**config.mk**
```make
export PLATFORM = asap7
export DESIGN_NAME = hazard_unit
export DESIGN_NICKNAME = d
export VERILOG_FILES = /design/src/rtl/hazard_unit_pkg.sv /design/src/rtl/dff_en_rst.sv /design/src/rtl/hazard_fwd_sel.sv /design/src/rtl/hazard_unit.sv
export SDC_FILE = /design/constraint.sdc
export NUM_CORES = 1
export LEC_CHECK = 0
export BUFFER_PORTS_ARGS = -buffer_cell BUFx2_ASAP7_75t_R
export CAP_MARGIN = 20
export CORE_MARGIN = 2
export CORE_UTILIZATION = 45
export CORNER = BC
export CTS_BUF_LIST = BUFx4_ASAP7_75t_R BUFx8_ASAP7_75t_R
export DETAILED_ROUTE_END_ITERATION = 10
export PLACE_DENSITY = 0.69
export SLEW_MARGIN = 20
export SYNTH_ARGS = -nofsm -noshare
export SYNTH_HDL_FRONTEND = slang
export SYNTH_SLANG_ARGS = --single-unit
```
**constraint.sdc**
```tcl
# times in ps, capacitances in fF
create_clock -name clk -period 287 [get_ports clk]
set_input_delay 28.7 -clock clk [delete_from_list [all_inputs] [get_ports clk]]
set_output_delay 28.7 -clock clk [all_outputs]
set_load 2 [all_outputs]
```
**src/rtl/hazard_unit_pkg.sv**
```systemverilog
// hazard_unit_pkg: shared codes for the pipeline hazard unit.
// Holds the operand-forwarding select codes, the result-source codes
// (including the load code) and a small register-match helper.
package hazard_unit_pkg;

  typedef enum logic [1:0] {
    FWD_RF  = 2'b00,
    FWD_WB  = 2'b01,
    FWD_MEM = 2'b10
  } fwdSel_t;

  localparam logic [1:0] RESULT_ALU  = 2'b00;
  localparam logic [1:0] RESULT_LOAD = 2'b01;
  localparam logic [1:0] RESULT_PC4  = 2'b10;

  // True when a destination register is non-zero and equals a source register.
  // x0 is hard-wired to zero, so it never produces a real dependency.
  function automatic logic regHit(input logic [31:0] rd, input logic [31:0] rs);
    return (rd != 32'd0) && (rd == rs);
  endfunction

endpackage

```
**src/rtl/dff_en_rst.sv**
```systemverilog
// dff_en_rst: enable flop with asynchronous active-low clear.
module dff_en_rst #(
  parameter int W = 1
) (
  input  logic         clk,
  input  logic         resetn,
  input  logic         en,
  input  logic [W-1:0] d,
  output logic [W-1:0] q
);

  // Clear immediately on reset, otherwise capture d when enabled.
  always_ff @(posedge clk or negedge resetn) begin
    if (!resetn) begin
      q <= '0;
    end else if (en) begin
      q <= d;
    end
  end

endmodule

```
**src/rtl/hazard_fwd_sel.sv**
```systemverilog
// hazard_fwd_sel: forwarding source select for one ALU operand.
// The MEMORY ACCESS stage holds the younger result, so it wins over WRITEBACK.
module hazard_fwd_sel
  import hazard_unit_pkg::*;
#(
  parameter int REG_ADDR_W = 5
) (
  input  logic [REG_ADDR_W-1:0] rsE,
  input  logic [REG_ADDR_W-1:0] rdM,
  input  logic [REG_ADDR_W-1:0] rdW,
  input  logic                  regWriteM,
  input  logic                  regWriteW,
  output logic [1:0]            forward
);

  logic [31:0] rsExt;
  logic [31:0] rdMExt;
  logic [31:0] rdWExt;

  assign rsExt  = 32'(rsE);
  assign rdMExt = 32'(rdM);
  assign rdWExt = 32'(rdW);

  // Priority compare: MEMORY ACCESS, then WRITEBACK, then register file.
  always_comb begin
    forward = FWD_RF;
    if (regWriteM && regHit(rdMExt, rsExt)) begin
      forward = FWD_MEM;
    end else if (regWriteW && regHit(rdWExt, rsExt)) begin
      forward = FWD_WB;
    end
  end

endmodule

```
**src/rtl/hazard_unit.sv**
```systemverilog
// hazard_unit: data/control hazard detection for a 5-stage pipeline.
// Tracks register indices of the EXECUTE, MEMORY ACCESS and WRITEBACK
// instructions, selects ALU operand forwarding, and raises load-use stalls
// and branch flushes. All outputs are combinational (zero-cycle latency).
// Optional build macro HAZARD_PERF_CNT_EN adds stall/flush event counters.
module hazard_unit
  import hazard_unit_pkg::*;
#(
  parameter int         REG_ADDR_W     = 5,
  parameter logic [1:0] LOAD_RESULTSRC = RESULT_LOAD
) (
  input  logic                  clk,
  input  logic                  resetn,
  input  logic [REG_ADDR_W-1:0] Rs1D,
  input  logic [REG_ADDR_W-1:0] Rs2D,
  input  logic [REG_ADDR_W-1:0] RdD,
  input  logic                  PCSrcE,
  input  logic [1:0]            ResultSrcE,
  input  logic                  RegWriteM,
  input  logic                  RegWriteW,
  output logic                  StallF,
  output logic                  StallD,
  output logic                  FlushD,
  output logic                  FlushE,
  output logic [1:0]            ForwardAE,
  output logic [1:0]            ForwardBE
`ifdef HAZARD_PERF_CNT_EN
  ,
  output logic [31:0]           StallCount,
  output logic [31:0]           FlushCount
`endif
);

  logic [REG_ADDR_W-1:0] Rs1E;
  logic [REG_ADDR_W-1:0] Rs2E;
  logic [REG_ADDR_W-1:0] RdE;
  logic [REG_ADDR_W-1:0] RdM;
  logic [REG_ADDR_W-1:0] RdW;

  logic [3*REG_ADDR_W-1:0] decodeNext;
  logic                    lwStall;
  logic                    flushEInt;
  logic [1:0]              fwdA;
  logic [1:0]              fwdB;

  // Load in EXECUTE whose destination is read by the DECODE instruction.
  always_comb begin
    lwStall = 1'b0;
    if (ResultSrcE == LOAD_RESULTSRC) begin
      lwStall = regHit(32'(RdE), 32'(Rs1D)) || regHit(32'(RdE), 32'(Rs2D));
    end
  end

  // A flushed EXECUTE slot becomes a bubble with all indices zero, which is
  // also what ends a load-use stall after exactly one cycle.
  assign flushEInt  = lwStall || PCSrcE;
  assign decodeNext = flushEInt ? '0 : {Rs1D, Rs2D, RdD};

  dff_en_rst #(.W(3*REG_ADDR_W)) uShadowE (
    .clk    (clk),
    .resetn (resetn),
    .en     (1'b1),
    .d      (decodeNext),
    .q      ({Rs1E, Rs2E, RdE})
  );

  dff_en_rst #(.W(REG_ADDR_W)) uShadowM (
    .clk    (clk),
    .resetn (resetn),
    .en     (1'b1),
    .d      (RdE),
    .q      (RdM)
  );

  dff_en_rst #(.W(REG_ADDR_W)) uShadowW (
    .clk    (clk),
    .resetn (resetn),
    .en     (1'b1),
    .d      (RdM),
    .q      (RdW)
  );

  hazard_fwd_sel #(.REG_ADDR_W(REG_ADDR_W)) uFwdA (
    .rsE       (Rs1E),
    .rdM       (RdM),
    .rdW       (RdW),
    .regWriteM (RegWriteM),
    .regWriteW (RegWriteW),
    .forward   (fwdA)
  );

  hazard_fwd_sel #(.REG_ADDR_W(REG_ADDR_W)) uFwdB (
    .rsE       (Rs2E),
    .rdM       (RdM),
    .rdW       (RdW),
    .regWriteM (RegWriteM),
    .regWriteW (RegWriteW),
    .forward   (fwdB)
  );

  // Outputs; a flush overrides a stall, and reset forces everything quiet
  // even though PCSrcE is an unregistered input.
  always_comb begin
    StallF    = resetn && lwStall && !PCSrcE;
    StallD    = resetn && lwStall && !PCSrcE;
    FlushD    = resetn && PCSrcE;
    FlushE    = resetn && flushEInt;
    ForwardAE = resetn ? fwdA : FWD_RF;
    ForwardBE = resetn ? fwdB : FWD_RF;
  end

`ifdef HAZARD_PERF_CNT_EN
  logic [31:0] stallCnt;
  logic [31:0] flushCnt;

  // Event counters; plain binary add wraps from all-ones to zero.
  always_ff @(posedge clk or negedge resetn) begin
    if (!resetn) begin
      stallCnt <= '0;
      flushCnt <= '0;
    end else begin
      if (StallD) stallCnt <= stallCnt + 32'd1;
      if (FlushD) flushCnt <= flushCnt + 32'd1;
    end
  end

  assign StallCount = stallCnt;
  assign FlushCount = flushCnt;
`endif

endmodule

```
== Word level (Yosys, flattened, before mapping) ==
Cells that the tools add are included.

* Word-level logic and storage cells: 38
* Register bits: 25
* Input port bits: 22

* Reductions and logical operators: 20
* Equal/unequal tests: 7
* Multiplexer cells: 8

{| class="wikitable"
|+ Operators by type and width
! cell !! number
|-
| nonzero test 32 bit || 2
|-
| equality test 5 bit || 6
|-
| two-way mux 15 bit || 1
|-
| logical AND 1 bit || 14
|-
| two-way mux 2 bit || 4
|-
| nonzero test 5 bit || 1
|-
| two-way mux 1 bit || 3
|-
| equality test 2 x 1 -> 1 bit (second input constant) || 1
|-
| logical OR 1 bit || 2
|-
| zero test 1 bit || 1
|}

== Logic depth before layout (Yosys ltp) ==
Gate-level depths: netlist of the first run.

* Word-level depth: 6
* Gate-level depth with buffers: 6
* Gate-level depth less buffers: 4

== Modules after synthesis ==
Synthesis of the first run repeated with hierarchy kept, for this count alone.

* Cell total of the unflattened synthesis: 194
* Area, all modules: 26.302 µm²

{| class="wikitable"
|+ Modules (own cells, without submodules)
! module !! area each (µm²) !! instances !! cells each
|-
| dff_en_rst (uShadowE) || 9.521 || 1 || 64
|-
| dff_en_rst (uShadowM ...) || 3.251 || 2 || 22
|-
| hazard_fwd_sel || 2.756 || 2 || 21
|-
| hazard_unit || 4.768 || 1 || 44
|}

== Worst setup path after synthesis of the first run ==
No wires, ideal clock.

* Path type: reg-to-output
* Start: register uShadowE.q[4]
* End: output port StallF
* Path buffers: 2
* Arrival: 182.4 ps
* Stages on the path, launching flop included: 7
* Required time: 258.3 ps
* Slack: 75.9 ps
* Cell sequence: DFFASRHQNx1 -> XNOR2x2 -> OR5x1 -> AO21x2 -> BUFx6f -> NOR3x1 -> BUFx2

* Cells in the longest elaborated chain, start to end: 6
* Elaborated cells on any way between the ends: 9
* Classes of those cells: eq/ne: 2; mux: 1; reduce/logical: 6

{| class="wikitable"
|+ RTL lines
! item !! RTL line !! text
|-
| start: declaration || dff_en_rst.sv:9 || <nowiki>output logic [W-1:0] q</nowiki>
|-
| start signal: assignment || dff_en_rst.sv:15 || <nowiki>q <= '0;</nowiki>
|-
| start signal: assignment || dff_en_rst.sv:17 || <nowiki>q <= d;</nowiki>
|-
| equality test 5 bit / nonzero test 5 bit (equally long branches) || hazard_unit_pkg.sv:19 || <nowiki>return (rd != 32'd0) && (rd == rs);</nowiki>
|-
| logical AND 1 bit || hazard_unit_pkg.sv:19 ||
|-
| logical OR 1 bit (*) || hazard_unit.sv:50 || <nowiki>lwStall = regHit(32'(RdE), 32'(Rs1D)) || regHit(32'(RdE), 32'(Rs2D));</nowiki>
|-
| two-way mux 1 bit (*) || hazard_unit.sv:49 || <nowiki>if (ResultSrcE == LOAD_RESULTSRC) begin</nowiki>
|-
| logical AND 1 bit (*) (2 in a row) || n/a ||
|-
| end: declaration || hazard_unit.sv:21 || <nowiki>output logic StallF,</nowiki>
|}

Every way passes the cells marked *; elsewhere a longest branch is shown, timed or not.

== Worst setup path after layout of the first run ==
* Start: register uShadowE.q[2]
* End: output port StallD

* Cells in the longest elaborated chain, start to end: 6
* Elaborated cells on any way between the ends: 9
* Classes of those cells: eq/ne: 2; mux: 1; reduce/logical: 6

{| class="wikitable"
|+ RTL lines
! item !! RTL line !! text
|-
| equality test 5 bit / nonzero test 5 bit (equally long branches) || hazard_unit_pkg.sv:19 ||
|-
| logical AND 1 bit || hazard_unit_pkg.sv:19 ||
|-
| logical OR 1 bit (*) || hazard_unit.sv:50 ||
|-
| two-way mux 1 bit (*) || hazard_unit.sv:49 ||
|-
| logical AND 1 bit (*) (2 in a row) || hazard_unit.sv:105 || <nowiki>StallD = resetn && lwStall && !PCSrcE;</nowiki>
|-
| end: declaration || hazard_unit.sv:22 || <nowiki>output logic StallD,</nowiki>
|}

Marked as above.

==> impl_results.md, run 1 <==
- Tcrit/Tclk final: 88.5%
- Synth warn: 1
- Share of cells above drive strength 1: 49.4%
- Drt first-iter violations: 30
- Final Hold Vio Count: 0
- Die height: 10.5 µm
- Final wirelength: 352 µm
- Setup TNS: 0 ps
- Pwr per Cell Area: 9770 nW/µm²
- Worst vdd ir: 0.00329 V
- M4 wire length: 55 µm
- Worst setup margin: 32.9 ps
- Core box area: 39.9 µm²
- Slew Viols, Final: 0
- Layout Utilization: 62.1%
- Port bufs: 29
- Final Setup Violations: 0
- Slew Limit Headroom: 73.4%
- Vias: 1,216
- Post-Synthesis Cells: 111
- Clock Power Share: 29.1%
- Post-cts sizing count: 0
- Row count: 23
- First-pass GRT wire length: 571 µm
- CTS root buffer: BUFx4
- Num CTS Buffers: 3
- Worst Skew: 2.07 ps
- Comb power frac: 26.6%
- MaxCap Viol Count: 0
- Synth unique cells: 21
- Worst setup EP type: output pin
- Most used DFF post-synth: DFFASRHQNx1
- Final min period: 254 ps
- Area Growth Syn to Fin: 30.1%
- GRT Resource Usage Total: 4.01%
- CTS max path bufs: 2
- Syn Std Cell Area: 19.0 µm²
- Setup Buffers After CTS: 0
- Crit path launch type: flip-flop
- Buf/Inv on CP: 1
- Vias in the first global route: 1,229
- RePlAce Congestion: 0.526
- Setup Crit Path Kind: flip-flop to output pin
- Crit-path max cell delay: 54 ps
- Cell Int Power: 0.000173 W
- Reg clk slew, reported paths: 18 ps
- Flop and latch count out of synthesis: 25
- Slowest cell on crit path: DFFASRHQNx1
- NumNets Final: 203
- Power Total: 0.000242 W
- Post-route ant nets: 0
- DRT Pass-1 Iters: 2
- Die area: 110 µm²
- Max FO, Critical Path: 17
- Hold WC Path Type: input port to flip-flop
- DR vias/cell: 5.38
- Mean area per synthesized cell: 0.172 µm²
- Fmax: 3940 MHz
- Drc violations: 0
- CTS H-tree lvls: 1
- Worst-margin pin slew: 85.2 ps
- Post-DP HPWL: 294 µm
- Sw Ratio: 28.3%
- Clock latency reported for the late side of the worst-skew pair: 39 ps
- Sink Count: 25
- Largest net degree at the start of global routing: 25
- # IOs: 30
- Setup WS pre-CTS: 79.7 ps
- Outcome: finished, final reports clean
- Leading cell type in the layout, fill and taps excluded: BUFx2
- WP data required: 258 ps
- Pleak: 12.5 nW
- Hold-fix buffers, CTS: 13
- M3 wire len: 175 µm
- RSZ-0062 raised after global routing: no
- Antenna diode count: 0
- Cell family with most CP delay: flip-flops
- Initial Util: 47.7%
- Die X: 10.5 µm
- TritonCTS clock tree: done
- Sequential share of power: 44.4%
- Ys async rst share: 100%
- Net Sw Power: 0.0000684 W
- Seq/Total Area, Yosys: 49.8%
- Total gr overflow: 0
- Commonest cells after routing, fill and taps aside: BUFx2 (43), XNOR2x2 (25), DFFASRHQNx1 (25), TIEHIx1 (25), INVx1 (16)
- CP Cell Sequence: XNOR2x2, OR5x1, AO21x2, NOR3x1, BUFx2
- M2 Wirelength: 112 µm
- WP data arrival: 225 ps
- Reg2Reg Setup Slack: 111 ps
- WL/cell: 1.56 µm
power by group through the flow:
stage / clock network (W) / logic, W / registers, W
2_1_floorplan: 0 / 0.0000459 / 0.000109
3_3_place_gp: 0 / 0.0000594 / 0.000110
3_5_place_dp: 0 / 0.0000600 / 0.000110
4_1_cts: 0.0000707 / 0.0000640 / 0.000107
5_1_grt: 0.0000735 / 0.0000669 / 0.000108
6_report: 0.0000704 / 0.0000643 / 0.000107
cell usage after synthesis, types with 2 or more instances:
library cell	n	area (µm²)
NOR3x1	2	0.321
XOR2x2	5	0.802
OR3x1	2	0.175
INVx1	16	0.700
BUFx2	2	0.146
AND3x1	9	0.787
OR5x1	2	0.233
XNOR2x2	25	4.01
DFFASRHQNx1	25	9.48
AND5x1	5	0.583
AND3x2	8	0.816
cell families (layout without fill, tap and decap cells):
logic type	Yosys count	after routing	share of synthesized area [%]
AND/OR/NAND/NOR	32	32	17.3
XOR/XNOR	30	30	25.3
flip-flops	25	25	49.8
buffers and inverters	19	64	5.21
AO/OA/AOI/OAI	4	4	2.22
other	1	25	0.230
final timing paths:
path / from / cells after the start / endpoint
worst max-delay path: uShadowE.q[2] / 5 / StallD
worst min-delay path: Rs1D[0] / 2 / uShadowE.q[10]
worst max register to register: uShadowE.q[2] / 4 / uShadowE.q[8]
worst min register to register: uShadowM.q[2] / 1 / uShadowW.q[2]
max in group asynchronous: resetn / 3 / uShadowE.q[1]
min in group asynchronous: resetn / 3 / uShadowW.q[1]
flip-flops by register name (all words and copies together) (netlist names):
signal	cells
uShadowM.q	5
uShadowE.q	15
uShadowW.q	5
worst register-to-register path: stages, from the launching register on:
cell and delay (ps):
DFFASRHQNx1 54, XNOR2x2 29, OR5x1 32, AO21x2 34, AND3x2 24
through the flow:
stage                     cells  area [µm²]  hold WS (ps)
after CTS                   225        24.7         0.245
final                       226        24.8         0.233
after global routing        226        24.8        0.0302
after floorplan             135        20.1          11.8
after detailed placement    208        23.3          29.5
after global placement      208        23.3          29.7
layout make-up:
| type | instances | area [µm²] |
|---|---|---|
| fill | 182 | 15.1 |
| tap | 46 | 1.34 |
| inverter | 16 | 0.700 |
| timing repair buffer | 44 | 3.22 |
| clock buffer | 4 | 0.408 |
| tie | 25 | 1.09 |
| sequential | 25 | 9.48 |
| multi-input combinational | 66 | 8.53 |
metal layers:
metal | up-vias | track usage, % | share of wire, %
M3 | 67 | 8.72 | 50
M4 | 8 | 3.17 | 16
M1 | 476 | - | -
M7 | - | 0 | 0
M2 | 665 | 6.59 | 32
M5 | 0 | 1.05 | 2.0
M6 | 0 | 0 | 0
Note: power is estimated with default switching activity, not from simulation.
==> run 2, diff against run 1 <==
PLACE_DENSITY = 0.67   (was 0.69)
RECOVER_POWER = 100   (was not set)
SYNTH_HIERARCHICAL = 1   (was not set)
SYNTH_MINIMUM_KEEP_SIZE = 0   (was not set)
==> impl_results.md, run 2 <==
- Tcrit/Tclk final: 90.9% (was 88.5%)
- WL/cell: 1.62 µm (was 1.56 µm)
- Seq/Total Area, Yosys: 36.0% (was 49.8%)
- Worst Skew: 1.47 ps (was 2.07 ps)
- M2 Wirelength: 195 µm (was 112 µm)
- Setup Buffers After CTS: 0 (unchanged)
- NumNets Final: 269 (was 203)
- Violations in the final reports: negative hold slack
- Reg clk slew, reported paths: 19 ps (was 18 ps)
- Pwr per Cell Area: 10,500 nW/µm² (was 9770 nW/µm²)
- Setup WS pre-CTS: 75.9 ps (was 79.7 ps)
- # IOs: 30 (unchanged)
- Hold WC Path Type: input port to async pin (was input port to flip-flop)
- Post-DP HPWL: 389 µm (was 294 µm)
- Biggest register: uShadowE/q (was uShadowE.q)
- Pleak: 16.2 nW (was 12.5 nW)
- MaxCap Viol Count: 0 (unchanged)
- Area leader, netlist: DFFASRHQNx1 (unchanged)
- Die height: 11.6 µm (was 10.5 µm)
- WP data arrival: 232 ps (was 225 ps)
- Commonest cells after routing, fill and taps aside: INVx1 (30), BUFx2 (30), TIEHIx1 (30) (was BUFx2 (43), XNOR2x2 (25), DFFASRHQNx1 (25), TIEHIx1 (25), INVx1 (16))
- Core box area: 55.1 µm² (was 39.9 µm²)
- WP data required: 258 ps (about the same)
- Largest registers: uShadowE/q x15, uShadowM/q x5, uShadowW/q x5 (was uShadowE.q x15, uShadowM.q x5, uShadowW.q x5)
- DRT Pass-1 Iters: 5 (was 2)
- Synth warn: 37 (was 1)
- Num CTS Buffers: 3 (unchanged)
- Fin cells: 300 (was 226)
- Top post-synthesis cells by area: DFFASRHQNx1 (36%), XNOR2x2 (12%), NOR2x1 (9.0%) (was DFFASRHQNx1 (50%), XNOR2x2 (21%), AND3x2 (4.3%))
- Syn Std Cell Area: 26.3 µm² (was 19.0 µm²)
- Filler cells: 318 (was 182)
- Antenna diode count: 0 (unchanged)
- Final Hold Vio Count: 2 (was 0)
- Setup Crit Path Kind: flip-flop to output pin (unchanged)
- Fmax: 3830 MHz (was 3940 MHz)
- Area Growth Syn to Fin: 15.2% (was 30.1%)
- Setup TNS: 0 ps (unchanged)
- Final min period: 261 ps (was 254 ps)
- Final wirelength: 487 µm (was 352 µm)
- Largest register FFs: 15 (unchanged)
- Power Total: 0.000318 W (was 0.000242 W)
- Post-Synthesis Cells: 194 (was 111)
- Port bufs: 29 (unchanged)
- Drt first-iter violations: 43 (was 30)
- Top cells by count, synth: INVx1 (30), NOR2x1 (27), DFFASRHQNx1 (25) (was DFFASRHQNx1 (25), XNOR2x2 (25), INVx1 (16))
- Drc violations: 0 (unchanged)
- Crit path launch type: flip-flop (unchanged)
- Cell Int Power: 0.000211 W (was 0.000173 W)
- M3 wire len: 234 µm (was 175 µm)
- Max FO, Critical Path: 5 (was 17)
- Reg2Reg Setup Slack: 66 ps (was 111 ps)
- Largest net degree at the start of global routing: 32 (was 25)
- TritonCTS clock tree: done (unchanged)
- CTS max path bufs: 2 (unchanged)
- Worst setup margin: 26.1 ps (was 32.9 ps)
- Share of cells above drive strength 1: 37.8% (was 49.4%)
- Net Sw Power: 0.000107 W (was 0.0000684 W)
- Die X: 11.6 µm (was 10.5 µm)
- Vias in the first global route: 1,671 (was 1,229)
- Die area: 136 µm² (was 110 µm²)
- Register area: 9.48 µm² (unchanged)
- Total gr overflow: 0 (unchanged)
- Minimum hold slack: -1.42 ps (was 0.233 ps)
- Synth unique cells: 23 (was 21)
- Sequential share of power: 36.9% (was 44.4%)
- Yosys top cell area share: 36.0% (was 49.8%)
- Clock latency reported for the late side of the worst-skew pair: 40 ps (was 39 ps)
- Worst vdd ir: 0.00271 V (was 0.00329 V)
- Most common cell in the netlist: INVx1
- Most used DFF post-synth: DFFASRHQNx1 (unchanged)
- Comb power frac: 40.2% (was 26.6%)
- CTS root buffer: BUFx4 (unchanged)
- M4 wire length: 43 µm (was 55 µm)
- Post-route ant nets: 0 (unchanged)
- Sw Ratio: 33.6% (was 28.3%)
- RSZ-0062 raised after global routing: no (unchanged)
- Sink Count: 25 (unchanged)
- Outcome: complete, but fails checks (was finished, final reports clean)
- DR vias/cell: 5.70 (was 5.38)
- Placed insts: 296 (was 208)
- First-pass GRT wire length: 811 µm (was 571 µm)
- Worst setup EP type: output pin (unchanged)
- Vias: 1,711 (was 1,216)
- GRT Resource Usage Total: 4.53% (was 4.01%)
- Slew Viols, Final: 0 (unchanged)
- Worst-margin pin slew: 103 ps (was 85.2 ps)
- CTS H-tree lvls: 1 (unchanged)
- Row count: 27 (was 23)
- Post-cts sizing count: 0 (unchanged)
- Hold-fix buffers, CTS: 0 (was 13)
- Slew Limit Headroom: 67.7% (was 73.4%)
- Clock Power Share: 22.9% (was 29.1%)
- RePlAce Congestion: 0.575 (was 0.526)
- Mean area per synthesized cell: 0.136 µm² (was 0.172 µm²)
- Initial Util: 47.7% (about the same)
- Ys async rst share: 100% (unchanged)
- Flop and latch count out of synthesis: 25 (unchanged)
- Final Setup Violations: 0 (unchanged)
- Multi-input combinational cell area: 14.0 µm² (was 8.53 µm²)
==> run 2: power groups by stage <==
stage	logic, W	registers (W)	clock network (W)
2_1_floorplan	0.000114	0.000119	0
3_3_place_gp	0.000129	0.000120	0
3_5_place_dp	0.000129	0.000120	0
4_1_cts	0.000130	0.000117	0.0000734
5_1_grt	0.000134	0.000118	0.0000776
6_report	0.000128	0.000117	0.0000730
==> run 2: critical path, cell delays in order (launching register included) <==
cell         delay (ps)
DFFASRHQNx1          47
INVx1                26
XNOR2x1              22
AND3x1               20
AND5x1               36
NOR2x2               10
AND2x2               14
BUFx2                15
==> run 2: metal layers <==
layer  track usage [%]  up-vias  part of all wire [%]
M6                   0        0                     0
M2                9.81      929                    40
M7                   0        -                     0
M4                2.00       16                   8.8
M5                1.15        0                   2.7
M3                9.04       82                    48
M1                   -      684                     -
==> run 2: cell families after synthesis <==
| kind of cell | Yosys count | share of synthesized area (%) |
|---|---|---|
| xor+xnor | 26 | 16.2 |
| compound gates | 31 | 11.6 |
| buf+inv | 38 | 8.59 |
| other cells | 4 | 0.665 |
| simple gates | 70 | 26.9 |
| flops | 25 | 36.0 |
==> run 2: final cells by class <==
type | count | area share (%)
Clock buffer | 4 | 1.35
Inverter | 30 | 4.33
Multi-Input combinational cell | 127 | 46.3
Sequential cell | 25 | 31.3
Tap cell | 54 | 5.19
Tie cell | 30 | 4.33
Timing Repair Buffer | 30 | 7.22
==> run 2: path summary, 6_finish.rpt <==
kind | cells past startpoint | endpoint | from
min in group clk | 3 | uShadowE/q[4] | RdD[4]
setup reg to reg | 7 | uShadowE/q[12] | uShadowE/q[0]
hold reg to reg | 2 | uShadowW/q[1] | uShadowM/q[1]
hold / removal | 1 | uShadowE/q[6] | resetn
max in group asynchronous | 1 | uShadowW/q[3] | resetn
setup / recovery | 7 | ForwardAE[0] | uShadowM/q[4]
==> run 2: per-stage QoR <==
| step | cell area (µm²) | hold slack, ps | utilization, % |
|---|---|---|---|
| 2_1_floorplan | 27.4 | 11.8 | - |
| 3_3_place_gp | 30.3 | 47.8 | 54.9 |
| 3_5_place_dp | 30.3 | 47.7 | 54.9 |
| 4_1_cts | 30.7 | 2.98 | 55.7 |
| 5_1_grt | 30.3 | 1.96 | 55.0 |
| 6_report | 30.3 | -1.42 | 55.0 |
==> run 3, diff against run 2 <==
CELL_PAD_IN_SITES_DETAIL_PLACEMENT = 1   (was not set)
CELL_PAD_IN_SITES_GLOBAL_PLACEMENT = 2   (was not set)
CORE_UTILIZATION = 42   (was 45)
MAX_ROUTING_LAYER = M5   (was not set)
PLACE_DENSITY = not set   (was 0.67)
PLACE_DENSITY_LB_ADDON = 0.1   (was not set)
RECOVER_POWER = not set   (was 100)
==> impl_results.md, run 3 (synthesized netlist as in run 2, its figures left out) <==
- Fmax: 3810 MHz (was 3830 MHz)
- Slowest cell on crit path: DFFASRHQNx1 (unchanged)
- Net Sw Power: 0.000110 W (was 0.000107 W)
- Hold WC Path Type: input port to async pin (unchanged)
- Power Total: 0.000315 W (was 0.000318 W)
- Clock latency reported for the late side of the worst-skew pair: 41 ps (was 40 ps)
- Largest registers: uShadowE/q x15, uShadowM/q x5, uShadowW/q x5 (unchanged)
- R2R cell count: 7 (unchanged)
- MaxCap Viol Count: 0 (unchanged)
- Crit-path max cell delay: 47 ps (about the same)
- CTS H-tree lvls: 1 (unchanged)
- Port bufs: 29 (unchanged)
- M4 wire length: 46 µm (was 43 µm)
- Sw Ratio: 34.9% (was 33.6%)
- RR Endpoint: uShadowE/q[12] (unchanged)
- Setup Buffers After CTS: 0 (unchanged)
- RSZ-0062 raised after global routing: no (unchanged)
- Sequential share of power: 37.2% (was 36.9%)
- Vias: 1,686 (was 1,711)
- First-pass GRT wire length: 842 µm (was 811 µm)
- Cell family with most CP delay: flip-flops (was simple AND/OR/NAND/NOR gates)
- NumNets Final: 269 (unchanged)
- Crit path launch type: flip-flop (unchanged)
- Clock Power Share: 21.3% (was 22.9%)
- WL/cell: 1.73 µm (was 1.62 µm)
- Drt first-iter violations: 32 (was 43)
- Pwr per Cell Area: 10,300 nW/µm² (was 10,500 nW/µm²)
- Post-DP HPWL: 426 µm (was 389 µm)
- M2 Wirelength: 214 µm (was 195 µm)
- Final wirelength: 521 µm (was 487 µm)
- Worst Skew: 2.51 ps (was 1.47 ps)
- CTS max path bufs: 2 (unchanged)
- Antenna diode count: 0 (unchanged)
- Biggest register: uShadowE/q (unchanged)
- Core box area: 59.2 µm² (was 55.1 µm²)
- Final Setup Violations: 0 (unchanged)
- Slew Limit Headroom: 69.0% (was 67.7%)
- Row count: 28 (was 27)
- Die height: 11.9 µm (was 11.6 µm)
- Worst vdd ir: 0.00301 V (was 0.00271 V)
- Max FO, Critical Path: 11 (was 5)
- Origin of the critical flop-to-flop path: uShadowE/q[2] (was uShadowE/q[0])
- Drc violations: 0 (unchanged)
- Die X: 11.9 µm (was 11.6 µm)
- WP data required: 258 ps (about the same)
- Tcrit/Tclk final: 91.5% (was 90.9%)
- CP Cell Sequence: INVx1, XNOR2x2, AND5x1, OAI21x1, NOR3x1, BUFx2 (was INVx1, XNOR2x1, AND3x1, AND5x1, NOR2x2, AND2x2, BUFx2)
- Vias in the first global route: 1,644 (was 1,671)
- Total gr overflow: 0 (unchanged)
- Die area: 142 µm² (was 136 µm²)
- Hold-fix buffers, CTS: 0 (unchanged)
- TritonCTS clock tree: done (unchanged)
- Initial Util: 44.4% (was 47.7%)
- Largest register FFs: 15 (unchanged)
- Placed insts: 298 (was 296)
- GRT Resource Usage Total: 6.12% (was 4.53%)
- Slew Viols, Final: 0 (unchanged)
- RePlAce Congestion: 0.599 (was 0.575)
- DRT Pass-1 Iters: 4 (was 5)
- Post-route ant nets: 0 (unchanged)
- Post-cts sizing count: 0 (unchanged)
- Reg2Reg Setup Slack: 67 ps (was 66 ps)
- Share of cells above drive strength 1: 38.6% (was 37.8%)
- Final Hold Vio Count: 0 (was 2)
- Outcome: finished, final reports clean (was complete, but fails checks)
- M3 wire len: 244 µm (was 234 µm)
- Sink Count: 25 (unchanged)
- Commonest cells after routing, fill and taps aside: INVx1 (30), TIEHIx1 (30), BUFx2 (29) (was INVx1 (30), BUFx2 (30), TIEHIx1 (30))
- CTS root buffer: BUFx4 (unchanged)
- Setup Crit Path Kind: flip-flop to output pin (unchanged)
- Worst setup EP type: output pin (unchanged)
- Largest net degree at the start of global routing: 32 (unchanged)
- Comb power frac: 41.5% (was 40.2%)
- Cell Int Power: 0.000205 W (was 0.000211 W)
- Pleak: 16.3 nW (was 16.2 nW)
- Layout Utilization: 51.8% (was 55.0%)
- Fin cells: 302 (was 300)
- Buf/Inv on CP: 2 (unchanged)
- Num CTS Buffers: 3 (unchanged)
- WP data arrival: 234 ps (was 232 ps)
- Setup TNS: 0 ps (unchanged)
- Reg clk slew, reported paths: 21 ps (was 19 ps)
- Area Growth Syn to Fin: 16.7% (was 15.2%)
- Worst path depth: 6 (was 7)
- # IOs: 30 (unchanged)
- Final min period: 263 ps (was 261 ps)
- Worst-margin pin slew: 99.0 ps (was 103 ps)
- DR vias/cell: 5.58 (was 5.70)
run 3: power groups by stage:
stage / Clock (W) / Combinational [W] / Sequential, W
6_report: 0.0000671 / 0.000131 / 0.000117
3_5_place_dp: 0 / 0.000130 / 0.000120
5_1_grt: 0.0000717 / 0.000137 / 0.000118
3_3_place_gp: 0 / 0.000129 / 0.000120
2_1_floorplan: 0 / 0.000114 / 0.000119
4_1_cts: 0.0000686 / 0.000130 / 0.000117
run 3: metal layers:
metal | vias up | share of wire (%) | GRT usage, %
M1 | 683 | - | -
M5 | 0 | 3.1 | 1.36
M6 | 0 | 0 | -
M3 | 62 | 47 | 9.31
M7 | - | 0 | -
M2 | 927 | 41 | 9.85
M4 | 14 | 8.8 | 2.36
run 3: stage by stage:
stage | setup slack, ps | hold WS [ps] | instance area (µm²)
2_1_floorplan | 73.6 | 11.8 | 27.4
3_3_place_gp | 70.1 | 47.3 | 30.3
3_5_place_dp | 69.2 | 47.1 | 30.3
4_1_cts | 23.8 | 1.52 | 30.7
5_1_grt | 14.4 | 2.20 | 30.7
6_report | 24.4 | 0.906 | 30.7
run 3: how the worst max path moves through the flow:
stage,to,start,slack [ps]
floorplan,StallF,uShadowE/q[0],74
global placement,uShadowE/q[14],uShadowE/q[0],70
detailed placement,uShadowE/q[12],uShadowE/q[2],69
CTS,StallD,uShadowE/q[0],24
global route,StallD,uShadowE/q[2],14
finish,StallD,uShadowE/q[0],24
run 3: cell type report:
| type | count | area, µm² |
|---|---|---|
| clock buffers | 3 | 0.306 |
| clock inverters | 1 | 0.0583 |
| fillers | 441 | 28.5 |
| inverters | 30 | 1.31 |
| multi-input cells | 127 | 14.4 |
| flip-flops and latches | 25 | 9.48 |
| well taps | 56 | 1.63 |
| tie cells | 30 | 1.31 |
| repair buffers | 30 | 2.20 |
run 3: worst reg2reg max path, stage delays in order, from the launching register on:
cell         delay [ps]
DFFASRHQNx1          46
INVx1                20
XNOR2x2              28
AND5x1               18
OAI21x1              32
BUFx3                28
AND3x2               21
AO21x2               15
